==> src/rtl/pc_sequencer.sv <==
// Program-counter stage: owns the fetch PC, selects jump/branch/buffered/sequential
// next address, buffers redirects raised while fetch is blocked, traps misaligned targets.
module pc_sequencer #(
  parameter logic [31:0] RESET_PC   = 32'h0000_0000,
  parameter logic [31:0] EXC_VECTOR = 32'h0000_0080
) (
  input  logic        clk,
  input  logic        rst,
  input  logic        branch_taken,
  input  logic [31:0] branch_offset_x4,
  input  logic        jump_en,
  input  logic [31:0] jump_target,
  input  logic        hold,
  input  logic        imem_ready,
  output logic [31:0] pc,
  output logic [31:0] pc_plus4,
  output logic        fetch_valid,
  output logic        redirect,
  output logic        misalign_err
);

  typedef enum logic [1:0] {IDLE, RUN, TRAP} state_t;

  state_t      state;
  logic        pend_vld;
  logic [31:0] pend_tgt;

  logic        adv;
  logic        req;
  logic        take;
  logic [31:0] req_tgt;
  logic [31:0] tgt;

  assign pc_plus4 = pc + 32'd4;

  // Target of a request raised this cycle; a jump outranks a branch.
  always_comb begin
    adv     = (state == RUN) & imem_ready & ~hold;
    req     = jump_en | branch_taken;
    req_tgt = jump_en ? jump_target : (pc_plus4 + branch_offset_x4);
    take    = req | pend_vld;
    tgt     = req ? req_tgt : pend_tgt;
  end

  always_ff @(posedge clk or posedge rst) begin
    if (rst) begin
      state        <= IDLE;
      pc           <= RESET_PC;
      fetch_valid  <= 1'b0;
      redirect     <= 1'b0;
      misalign_err <= 1'b0;
      pend_vld     <= 1'b0;
      pend_tgt     <= '0;
    end else begin
      redirect     <= 1'b0;
      misalign_err <= 1'b0;
      if (!adv) begin
        // Fetch blocked: remember the newest redirect for the next advance.
        if (req) begin
          pend_vld <= 1'b1;
          pend_tgt <= req_tgt;
        end
        if (state != RUN) begin
          state       <= RUN;
          fetch_valid <= 1'b1;
        end
      end else begin
        pend_vld <= 1'b0;
        if (!take) begin
          pc <= pc_plus4;
        end else if (tgt[1:0] == 2'b00) begin
          pc       <= tgt;
          redirect <= 1'b1;
        end else begin
          pc           <= EXC_VECTOR;
          state        <= TRAP;
          fetch_valid  <= 1'b0;
          redirect     <= 1'b1;
          misalign_err <= 1'b1;
        end
      end
    end
  end

endmodule

==> config.mk <==
export PLATFORM = ihp-sg13g2
export DESIGN_NAME = pc_sequencer
export DESIGN_NICKNAME = d
export VERILOG_FILES = /design/src/rtl/pc_sequencer.sv
export SDC_FILE = /design/constraint.sdc
export NUM_CORES = 1
export LEC_CHECK = 0
export BUFFER_PORTS_ARGS = -buffer_cell sg13g2_buf_1
export CORE_UTILIZATION = 59
export DETAILED_ROUTE_END_ITERATION = 6
export PLACE_DENSITY = 0.84
export SLEW_MARGIN = 20
export SYNTH_ARGS = -nofsm -noshare
export SYNTH_HDL_FRONTEND = slang
export SYNTH_SLANG_ARGS = --single-unit
export TNS_END_PERCENT = 20
==> constraint.sdc <==
create_clock -name clk -period 2.8 [get_ports clk]
set_clock_uncertainty 0.2 [all_clocks]
set_input_delay 0 -clock clk [delete_from_list [all_inputs] [get_ports clk]]
set_output_delay 0 -clock clk [all_outputs]
set_load 0.05 [all_outputs]
Word level (Yosys, flattened, before mapping):

Cells that the tools add are included.

* bits in registers: 70
* bits in latches: 0
* RAM bits: 0
* ROM bits: 0
* bits of input ports: 70
* output and inout port bits: 67
* logic and storage cells: 41
* memories kept: 0

* $add $sub $neg: 2
* multipliers: 0
* divide/modulo/power cells: 0
* order comparisons: 0
* eq/ne operators: 4
* shift operators: 0
* mux-type cells: 19
* bitwise operators: 5
* reductions and logical operators: 4

Operators with widths (count)
* two-way mux 32 bit: 4
* adder 32 x 3 -> 32 bit (second input constant): 1
* adder 32 bit: 1
* two-way mux 1 bit: 11
* two-way mux 2 bit: 4
* inequality test 2 x 1 -> 1 bit (second input constant): 2
* nonzero test 2 bit: 2
* AND reduction 3 bit: 1
* bitwise AND 1 bit: 2
* == test 2 x 1 -> 1 bit (second input constant): 1
* zero test 2 bit: 1
* inequality test 2 bit (second input constant): 1
* bitwise OR 1 bit: 2
* NOT 1 bit: 1

Logic depth before layout (Yosys ltp):

Gate-level depths: netlist of the first run.

* word-level depth: 8
* mapped depth: 18
* mapped depth without buffers: 13

Worst setup path after synthesis of the first run:

OpenSTA, ideal clock, no wires.

* path type: reg-to-reg
* start: register pc[4]
* end: register pc[31]
* setup time: 0.127 ns
* arrival time: 2.744 ns
* data required time: 2.473 ns
* path slack: -0.272 ns
* cell stages (with the launch flop): 17
* path buffers: 3
* clock period less this slack: 3.072 ns
* cells stage by stage: dfrbpq_1 buf_16 and4_1 buf_4 nand4_1 buf_4 nor4_1 xor2_1 xnor2_1 nor3_1 a22oi_1 a21oi_1 a22oi_1 a221oi_1 o21ai_1 xnor2_1 o21ai_1

* cells in the longest elaborated chain, start to end: 6

Ends and longest elaborated chain
* from (decl): line 15 `output logic [31:0] pc,`
* from (signal assigned): line 70 `pc <= pc_plus4;`
* from (signal assigned): line 72 `pc <= tgt;`
* adder 32 x 3 -> 32 bit: line 34 `assign pc_plus4 = pc + 32'd4;`
* net pc_plus4[26]: line 16 `output logic [31:0] pc_plus4,`
* adder 32 bit: line 40 `req_tgt = jump_en ? jump_target : (pc_plus4 + branch_offset_x4);`
* two-way mux 32 bit: line 40
* two-way mux 32 bit
* two-way mux 32 bit: line 71 `end else if (tgt[1:0] == 2'b00) begin`
* two-way mux 32 bit: line 69 `if (!take) begin`

The timed path passes the listed nets, and every way through them passes these cells.
A chain may end at the register's enable or synchronous reset.

Worst setup path in the final report of the first run:

* start: register pc[11]
* end: register pend_tgt[31]

* cells in the longest elaborated chain, start to end: 4

Ends and longest elaborated chain
* adder 32 x 3 -> 32 bit: line 34
* adder 32 bit: line 40
* two-way mux 32 bit: line 40
* two-way mux 32 bit
* to (signal assigned): line 61 `pend_tgt <= req_tgt;`
* to (decl): line 26 `logic [31:0] pend_tgt;`

Every way passes these cells.

==> flow_metrics.tcl, run 1 <==
set metrics [dict create \
    outcome "finished, violations left" \
    violations "fanout limit, setup timing" \
    critPathMostFrequentCell "o21ai_1" \
    start_util 0.6085 \
    reg2reg_depth 17 \
    hold_depth 7 \
    ios 137 \
    max_freq_ghz 0.3498 \
    hp-start "branch_offset_x4[2]" \
    grt_use_metal4 0.01491 \
    crit_fanout 5 \
    layout_setup_ws_ns -0.05899 \
    rr_endpoint "pend_tgt[31]$_DFFE_PP0N_" \
    fillers 888 \
    cpMaxStageDelayCell "nor4_2" \
    final_core_util 0.7568 \
    clkSinkCount 67 \
    cp.arrival_ns 2.82 \
    drtIter0Drc 784 \
    peakVddDrop_mv 5.107 \
    yosys_warnings 1 \
    post-place-cells 1115 \
    finalSetupViolCount 3 \
    grt_pass1_vias 7677 \
    grt_use_metal3 0.2082 \
    metal3_wirelength_um 14190 \
    ant_nets 0 \
    dp_slack_ns -0.03239 \
    place_congestion 0.5241 \
    period_share 1.021 \
    synth.top_cell.area_share 0.2687 \
    synthTopCellsByArea "dfrbpq_1 (27%), o21ai_1 (8.9%), xnor2_1 (8.3%), a21oi_1 (5.3%), nand2_1 (4.9%)" \
    placement.io_buffers 132 \
    drc 0 \
    r2r_slack_ns -0.06 \
    via_count 8115 \
    cp-start-kind "register" \
    grt_overflow 0 \
    final_cell_count_no_fill 1228 \
    cts_tree "built" \
    coreArea_um2 20070 \
    drt-pass1-iter-count 5 \
    syn_area_um2 12210 \
    setup_tns_ns -0.1241 \
    ys_seq_area_frac 0.2687 \
    antenna_found_initial 0 \
    path_class "reg2reg" \
    grt_busiest_layer "Metal2" \
    core.rowCount 37 \
    power_density_nw_per_um2 286.9 \
    crit_chain "nand4_1 -> buf_2 -> buf_1 -> nor4_2 -> a221oi_1 -> buf_2 -> a22oi_1 -> o21ai_1 -> a22oi_1 -> buf_1 -> nand4_1 -> buf_2 -> a22oi_1 -> o21ai_1 -> o21ai_1 -> xnor2_1 -> o21ai_1" \
    hold_end "pc[2]$_DFFE_PP0P_" \
    ys_ff_latch 67 \
    area_growth_syn_to_layout_pct 24.38 \
    cts_buffers 17 \
    hold_ws_ns 0.01990 \
    period_needed_ns 2.859 \
    grt_util_metal2 0.3270 \
    hold_class "in2reg" \
    p_leak_nw 416.0 \
    die_area_um2 32000 \
    finalWirelength_um 33030 \
    slew_violations 0 \
    num_antenna_cells 0 \
    cp.required_ns 2.76 \
    dieHeight_um 178.9 \
    drv_cap 0 \
    end_kind "register" \
    synth_area_per_cell_um2 12.72 \
    die_w_um 178.9 \
    ys.flop_type "dfrbpq_1" \
    htree_levels 4 \
    routed-wl-metal4_um 2910 \
    worstMarginPinSlew_ns 0.4300 \
    slew_headroom 0.8285 \
    wire_per_inst_um 26.90 \
    reg2reg_from "pc[11]$_DFFE_PP0P_" \
    syn_inst 960 \
    synth.most_common_cell "o21ai_1" \
    rsz0062_at_grt "yes" \
    n_tap_cell 0 \
    vias_per_cell 6.608 \
    drive_gt1_frac 0.06840 \
    clk_pin_slew_worst_paths_ns 0.03 \
    hold_viol_final 0 \
    cts_max_path_buffers 2 \
    nets 1287 \
    slowest_delay_ns 0.25 \
    track_usage 0.1341 \
    synth_common_cells "o21ai_1 (120), nand2_1 (82), buf_1 (78), nor2_1 (74), a21oi_1 (72)" \
    ctsRootBufferMaster "buf_8" \
    synth_top_area_cell "dfrbpq_1" \
    yosysUniqueCellTypes 36 \
    grt_max_degree 17 \
    dp_hpwl_um 24110 \
    wl_metal2_um 15820 \
    clk_latency_ns 0.30 \
    drv_fanout 1 \
    grt_pass1_wl_um 50040 \
]
-- flip-flops by register name, summed over array words and instances (netlist names) --
register,count
state,2
pend_vld,1
misalign_err,1
redirect,1
pc,30
pend_tgt,32
-- kinds of logic (layout without fill, tap and decap cells) --
kind of cell    Yosys count  in the layout  synth area share
simple gates            352            352            0.2640
xor+xnor                 85             85            0.1010
mux                      29             29           0.04308
other cells               1              4         0.0005942
compound gates          274            274            0.2255
flops                    67             67            0.2687
buf+inv                 152            417           0.09701
-- layout by cell type (no fill, tap or decap), drive strengths merged, types with 21 or more instances in the layout --
cell type,netlist,routed
xnor2,70,70
a22oi,38,38
dfrbpq,67,67
nor2,76,76
a221oi,21,21
nand3,24,24
a21o,21,21
o21ai,120,120
nor3,44,44
nand2,83,83
a21oi,74,74
buf,102,310
and2,26,26
dlygate4sd3,0,44
inv,50,63
mux2,29,29
-- power by group --
part,internal [W],switching (W),total (W)
Sequential,0.00151,0.000106,0.00162
Clock,0.000868,0.000378,0.00125
Combinational,0.000545,0.000948,0.00149
-- layout make-up --
type                    instances  area (um^2)  share of cell area
repair buffers                337         2945              0.1938
clock buffers                  17        749.3             0.04933
tie cells                       4        29.03            0.001911
inverters                      50        272.2             0.01791
clock inverters                13        70.76            0.004658
flip-flops and latches         67         3291              0.2166
multi-input cells             740         7835              0.5157
-- worst max-delay path by stage --
stage | start | end | slack, ns
floorplan | pc[4]$_DFFE_PP0P_ | pc[28]$_DFFE_PP0P_ | -0.19
global placement | pc[13]$_DFFE_PP0P_ | pc[31]$_DFFE_PP0P_ | 0.01
detailed placement | pc[4]$_DFFE_PP0P_ | pend_tgt[21]$_DFFE_PP0N_ | -0.03
CTS | pc[11]$_DFFE_PP0P_ | pc[29]$_DFFE_PP0P_ | 0.004
global route | pc[11]$_DFFE_PP0P_ | pend_tgt[31]$_DFFE_PP0N_ | -0.20
finish | pc[11]$_DFFE_PP0P_ | pend_tgt[31]$_DFFE_PP0N_ | -0.06
-- layer usage --
layer / share of wire / vias to the layer above
Metal1: - / 3896
Metal2: 0.48 / 3731
Metal3: 0.43 / 480
Metal4: 0.088 / 8
Metal5: 0.0035 / -
-- repair_timing --
action,4_1_cts,5_1_grt
endpoints found under the setup margin,7,31
cloned,0,0
endpoints found under the hold margin,74,0
setup buffers,2,37
resized for setup,3,35
hold buffers,44,0
pin swaps,6,35
-- per-stage QoR --
stage / power [W] / cell area, um^2
6_report: 0.004358 / 15190
5_1_grt: 0.004531 / 15190
4_1_cts: 0.004272 / 14780
3_5_place_dp: 0.002986 / 13220
3_3_place_gp: 0.002956 / 13220
2_1_floorplan: 0.002678 / 12270
-- critical path, delay by kind of cell (launching register included) --
kind	cells	cell delay (ns)
buffers and inverters	5	0.62
and+or+nand+nor	3	0.57
xor gates and xnor gates	1	0.13
AOI/OAI and AO/OA	8	0.98
DFF	1	0.24
No activity file was read; power rests on OpenSTA's default activity.
==> inputs of run 2 (changes only) <==
--- a/config.mk
+++ b/config.mk
@@ -6,9 +6,8 @@
 export NUM_CORES = 1
 export LEC_CHECK = 0
 export BUFFER_PORTS_ARGS = -buffer_cell sg13g2_buf_1
-export CORE_UTILIZATION = 59
+export CORE_UTILIZATION = 35
 export DETAILED_ROUTE_END_ITERATION = 6
-export PLACE_DENSITY = 0.84
 export SLEW_MARGIN = 20
 export SYNTH_ARGS = -nofsm -noshare
 export SYNTH_HDL_FRONTEND = slang
==> run 2 against run 1 <==
  * Worst hold slack got worse by 0.0013 ns
  * Sequential power is essentially flat
  * Final cell count is 0.24% lower
  * Count of clock-buffer cells in the layout unchanged
  * Combinational power about the same
  * The run ends with fanout limit unresolved
  * Die area is 54% higher
  * Total power down 0.78%
  * Routed wire length is 2.4% higher
==> flow_metrics.tcl, run 2 (same netlist as run 1, synthesis figures left out) <==
set metrics [dict create \
    fillers 2227 \
    p_leak_nw 1278 \
    cp_num_buf_inv 3 \
    drv_fanout 1 \
    drv_cap 0 \
    layout_setup_ws_ns 0.1254 \
    max_freq_ghz 0.3739 \
    n_tap_cell 0 \
    grt_max_degree 17 \
    cpMaxStageDelayCell "o21ai_1" \
    dp_hpwl_um 27320 \
    peakVddDrop_mv 4.446 \
    outcome "finished, violations left" \
    sequentialPowerShare 0.373 \
    worstMarginPinSlew_ns 0.6872 \
    reg2reg_from "pc[5]$_DFFE_PP0P_" \
    ant_nets 0 \
    end_kind "register" \
    violations "fanout limit" \
    cp.required_ns 2.77 \
    period_share 0.9552 \
    dieHeight_um 221.8 \
    layout_commonest_cell "buf_1" \
    nets 1284 \
    path_class "reg2reg" \
    largest_reg_flops 32 \
    drive_gt1_frac 0.05388 \
    cp-start-kind "register" \
    start_util 0.3541 \
    clkSinkCount 67 \
    largest_registers "pend_tgt (32), pc (30), state (2)" \
    vias_per_cell 6.195 \
    die_area_um2 49200 \
    period_needed_ns 2.675 \
    power_w 0.004324 \
    track_usage 0.09025 \
    drc 0 \
    p_int_w 0.002912 \
    finalSetupViolCount 0 \
    cts_max_path_buffers 2 \
    grt_pass1_wl_um 51090 \
    drt-pass1-iter-count 4 \
    area_growth_syn_to_layout_pct 23.98 \
    grt_pass1_vias 7550 \
    cts_tree "built" \
    slew_headroom 0.7259 \
    crit_start "pc[5]$_DFFE_PP0P_" \
    hold_class "in2reg" \
    clk_latency_ns 0.30 \
    htree_levels 4 \
    clk_pin_slew_worst_paths_ns 0.03 \
    wire_per_inst_um 27.62 \
    dp_slack_ns 0.02048 \
    hp-start "branch_offset_x4[2]" \
    core.rowCount 49 \
    ctsRootBufferMaster "buf_8" \
    slew_violations 0 \
    clkPwrFrac 0.287 \
    coreArea_um2 34500 \
    pwr-share-comb 0.340 \
    power_density_nw_per_um2 285.6 \
    drtIter0Drc 388 \
    antenna_found_initial 0 \
    slowest_delay_ns 0.24 \
    cp.arrival_ns 2.65 \
    place_congestion 0.5121 \
    cts_buffers 17 \
    hold_viol_final 0 \
    ios 137 \
    finalWirelength_um 33840 \
    setup_tns_ns 0 \
    placement.io_buffers 132 \
    layout_common_cells "buf_1 (269), o21ai_1 (120), nand2_1 (82)" \
    via_count 7589 \
    grt_overflow 0 \
    cp_top_family "simple AND/OR/NAND/NOR gates" \
    crit_chain "nand4_1 -> buf_4 -> buf_4 -> nor4_2 -> buf_1 -> xnor2_1 -> nor3_1 -> a21oi_1 -> or3_1 -> a21o_1 -> a21oi_2 -> o21ai_1 -> a221oi_1 -> or4_1 -> nor3_2 -> nor4_2" \
    num_antenna_cells 0 \
    p_sw_frac 0.3264 \
    crit_fanout 6 \
    p_switching_w 0.001411 \
    die_w_um 221.8 \
    regMostFlops "pend_tgt" \
]
-- run 2: changes by cell type in the layout (fill, tap and decap cells not counted), sizes merged --
| cell | delta |
|---|---|
| buf | -4 |
| dlygate4sd3 | +1 |
-- run 2: worst min-delay path, cell delays in order --
cell and delay (ns):
buf_1 0.11, xor2_1 0.10, nor2_1 0.04, a21oi_1 0.05, o21ai_1 0.08, nand3_1 0.05
nand2_1 0.05
-- run 2: metal layers --
layer	global-route usage	wire length, um	vias to the layer above	share of wire
Metal1	-	-	3904	-
Metal2	0.2169	17290	3502	0.51
Metal5	0	15	-	0.00044
Metal3	0.1502	15570	181	0.46
Metal4	0	960	2	0.028
-- run 2: cell type report --
class,instances,area (um^2),share of cell area
clock buffer,17,749.3,0.04948
inverter,50,272.2,0.01797
multi-input combinational,740,7811,0.5158
timing repair buffer,334,2925,0.1931
tie,4,29.03,0.001917
clock inverter,13,70.76,0.004673
sequential,67,3286,0.2170
-- run 2: per-stage QoR --
step | instance area [um^2] | hold WS, ns | instances | util
global placement | 13360 | 0.01725 | 1133 | 0.3874
CTS | 14930 | 0.005235 | 1209 | 0.4327
global route | 15140 | 0.02687 | 1225 | 0.4390
finish | 15140 | 0.01863 | 1225 | 0.4390
floorplan | 12270 | -0.07186 | 963 | -
detailed placement | 13360 | 0.03217 | 1133 | 0.3874
-- run 2: power groups by stage --
stage	clock network [W]	registers (W)	logic [W]
CTS	0.00125	0.00161	0.00146
floorplan	0	0.00171	0.000969
global route	0.00129	0.00163	0.00160
finish	0.00124	0.00161	0.00147
detailed placement	0	0.00162	0.00141
global placement	0	0.00162	0.00139
-- run 2: worst paths after layout --
path / to / slack (ns) / cells past startpoint
min reg2reg: pend_tgt[19]$_DFFE_PP0N_ / 0.08 / 2
min: pc[2]$_DFFE_PP0P_ / 0.02 / 7
max in group asynchronous: pend_tgt[6]$_DFFE_PP0N_ / 1.29 / 6
min in group asynchronous: pend_tgt[26]$_DFFE_PP0N_ / 0.29 / 3
max: pc[28]$_DFFE_PP0P_ / 0.13 / 16
max reg2reg: pc[28]$_DFFE_PP0P_ / 0.13 / 16
-- run 2: what timing repair did --
action | 4_1_cts | 5_1_grt
pin swaps | 1 | 17
setup buffers | 1 | 16
setup endpoints to repair | 1 | 27
resized for setup | 0 | 20
cloned | 0 | 0
endpoints found under the hold margin | 70 | 0
hold buffers | 45 | 0
==> inputs of run 3 (changes only) <==
--- a/config.mk
+++ b/config.mk
@@ -5,9 +5,11 @@
 export SDC_FILE = /design/constraint.sdc
 export NUM_CORES = 1
 export LEC_CHECK = 0
-export BUFFER_PORTS_ARGS = -buffer_cell sg13g2_buf_1
 export CORE_UTILIZATION = 35
 export DETAILED_ROUTE_END_ITERATION = 6
+export DONT_BUFFER_PORTS = 1
+export MAX_ROUTING_LAYER = Metal4
+export REMOVE_ABC_BUFFERS = 1
 export SLEW_MARGIN = 20
 export SYNTH_ARGS = -nofsm -noshare
 export SYNTH_HDL_FRONTEND = slang
==> run 3 against run 2 <==
  * The run ends with hold timing, fanout limit unresolved
  * Combinational power hardly changed
  * Register-to-register slack worse by 0.08 ns
  * Flip-flop and latch count stayed put
  * Non-clock buffer count is 57 lower
  * Clock power hardly changed
  * Fmax is 3.0% lower
  * Critical path type unchanged
  * Largest cell class unchanged
==> flow_metrics.tcl, run 3 (same netlist as run 1, synthesis figures left out) <==
set metrics [dict create \
    outcome "finished, violations left" \
    violations "hold timing, fanout limit" \
    via_count 7795 \
    period_share 0.9849 \
    die_w_um 221.8 \
    p_leak_nw 1300 \
    rsz0062_at_grt "yes" \
    drt-pass1-iter-count 4 \
    dp_slack_ns 0.05530 \
    layout_setup_ws_ns 0.04219 \
    start_util 0.3541 \
    peakVddDrop_mv 9.754 \
    finalWirelength_um 35350 \
    clk_pin_slew_worst_paths_ns 0.03 \
    period_needed_ns 2.758 \
    largest_registers "pend_tgt (32), pc (30), state (2)" \
    drv_cap 0 \
    grt_pass1_vias 7497 \
    largest_reg_flops 32 \
    regMostFlops "pend_tgt" \
    critPathMostFrequentCell "buf_2" \
    multiInputGateArea_um2 7787 \
    cts_tree "built" \
    clkSinkCount 67 \
    max_freq_ghz 0.3626 \
    worstMarginPinSlew_ns 0.5607 \
    placement.io_buffers 0 \
    die_area_um2 49200 \
    area.sequential_um2 3290 \
    slew_headroom 0.7764 \
    cts_max_path_buffers 2 \
    track_usage 0.1286 \
    dp_hpwl_um 26200 \
    slowest_delay_ns 0.20 \
    clk_latency_ns 0.30 \
    ant_nets 0 \
    ctsRootBufferMaster "buf_8" \
    layout_commonest_cell "buf_1" \
    crit_chain "nand4_1 -> buf_2 -> buf_2 -> nor3_2 -> xor2_1 -> xor2_1 -> nand3_1 -> nor4_2 -> buf_2 -> nor3_2 -> o21ai_1 -> buf_2 -> buf_2 -> xnor2_1 -> mux2_1 -> o21ai_1 -> o21ai_1 -> a21o_1" \
    drtIter0Drc 616 \
    grt_pass1_wl_um 52320 \
    cp.arrival_ns 2.74 \
    core.rowCount 49 \
    ios 137 \
    drive_gt1_frac 0.05993 \
    num_antenna_cells 0 \
    wire_per_inst_um 30.26 \
    n_tap_cell 0 \
    cp.required_ns 2.78 \
    fillers 2149 \
    power_density_nw_per_um2 287.5 \
    hold_class "in2reg" \
    antenna_found_initial 0 \
    setup_tns_ns 0 \
    htree_levels 4 \
    layout_common_cells "buf_1 (158), o21ai_1 (120), dlygate4sd3_1 (94)" \
    drc 0 \
    hold_viol_final 1 \
    nets 1227 \
    cp_top_family "simple AND/OR/NAND/NOR gates" \
    area_growth_syn_to_layout_pct 24.17 \
    place_congestion 0.6280 \
    cp_num_buf_inv 5 \
    grt_overflow 0 \
    finalSetupViolCount 0 \
    dieHeight_um 221.8 \
    drv_fanout 1 \
    coreArea_um2 34500 \
    slew_violations 0 \
    crit_fanout 5 \
    path_class "reg2reg" \
    end_kind "register" \
    cts_buffers 17 \
    hold_ws_ns -0.02037 \
    cp-start-kind "register" \
    cpMaxStageDelayCell "dfrbpq_2" \
    vias_per_cell 6.674 \
    grt_max_degree 35 \
]
## run 3: cell count changes in the layout (fill, tap and decap cells not counted), sizes merged
cell,delta
buf,-107
dlygate4sd3,+49
dlygate4sd2,+1
## run 3: area by class of cell
| cell class | count | area share |
|---|---|---|
| clock inverters | 13 | 0.004666 |
| multi-input cells | 740 | 0.5135 |
| repair buffers | 277 | 0.1957 |
| flip-flops and latches | 67 | 0.2169 |
| clock buffers | 17 | 0.04941 |
| inverters | 50 | 0.01794 |
| tie cells | 4 | 0.001914 |
## run 3: worst register-to-register path: cells and delay by family, from the launching register on
family	cells	stage delay [ns]
and+or+nand+nor	5	0.65
buffers and inverters	5	0.58
xor gates and xnor gates	3	0.44
muxes	1	0.12
DFF	1	0.20
AOI/OAI and AO/OA	4	0.46
## run 3: repair_timing
action / CTS / global route
resized for setup: 0 / 25
endpoints found under the hold margin: 77 / 1
setup buffers: 0 / 16
setup endpoints to repair: 0 / 41
hold buffers: 94 / 1
## run 3: through the flow
stage	std cells	instance area (um^2)	power (W)	util	hold slack [ns]
after CTS	1142	14860	0.004315	0.4308	0.001358
after detailed placement	1018	12510	0.002927	0.3626	-0.05223
after global routing	1168	15170	0.004549	0.4397	0.02734
after floorplan	861	11320	0.002591	-	-0.1182
after global placement	1018	12510	0.002910	0.3626	-0.06345
final	1168	15170	0.004361	0.4397	-0.02037
## run 3: per-layer routing
layer	wire length, um	track usage	part of all wire	up-vias
Metal5	0	-	0	-
Metal4	2300	0.003671	0.065	0
Metal3	16250	0.1520	0.46	345
Metal2	16790	0.2239	0.48	3659
Metal1	-	-	-	3791
## run 3: power by group
| group | total, W | switching, W | internal (W) |
|---|---|---|---|
| Combinational | 0.00147 | 0.000895 | 0.000578 |
| Sequential | 0.00164 | 0.000130 | 0.00151 |
| Clock | 0.00124 | 0.000375 | 0.000868 |
| Total | 0.00436 | 0.00140 | 0.00296 |
## run 3: path summary, 6_finish.rpt
path	start	end	slack, ns	cells after the start
min in group asynchronous	rst	pend_tgt[0]$_DFFE_PP0N_	0.14	2
worst max register to register	pc[2]$_DFFE_PP0P_	pc[18]$_DFFE_PP0P_	0.04	18
worst min-delay path	jump_en	pc[2]$_DFFE_PP0P_	-0.02	3
worst min register to register	pend_tgt[22]$_DFFE_PP0N_	pend_tgt[22]$_DFFE_PP0N_	0.09	2
worst max-delay path	pc[2]$_DFFE_PP0P_	pc[18]$_DFFE_PP0P_	0.04	18
max in group asynchronous	rst	pend_tgt[9]$_DFFE_PP0N_	1.47	5
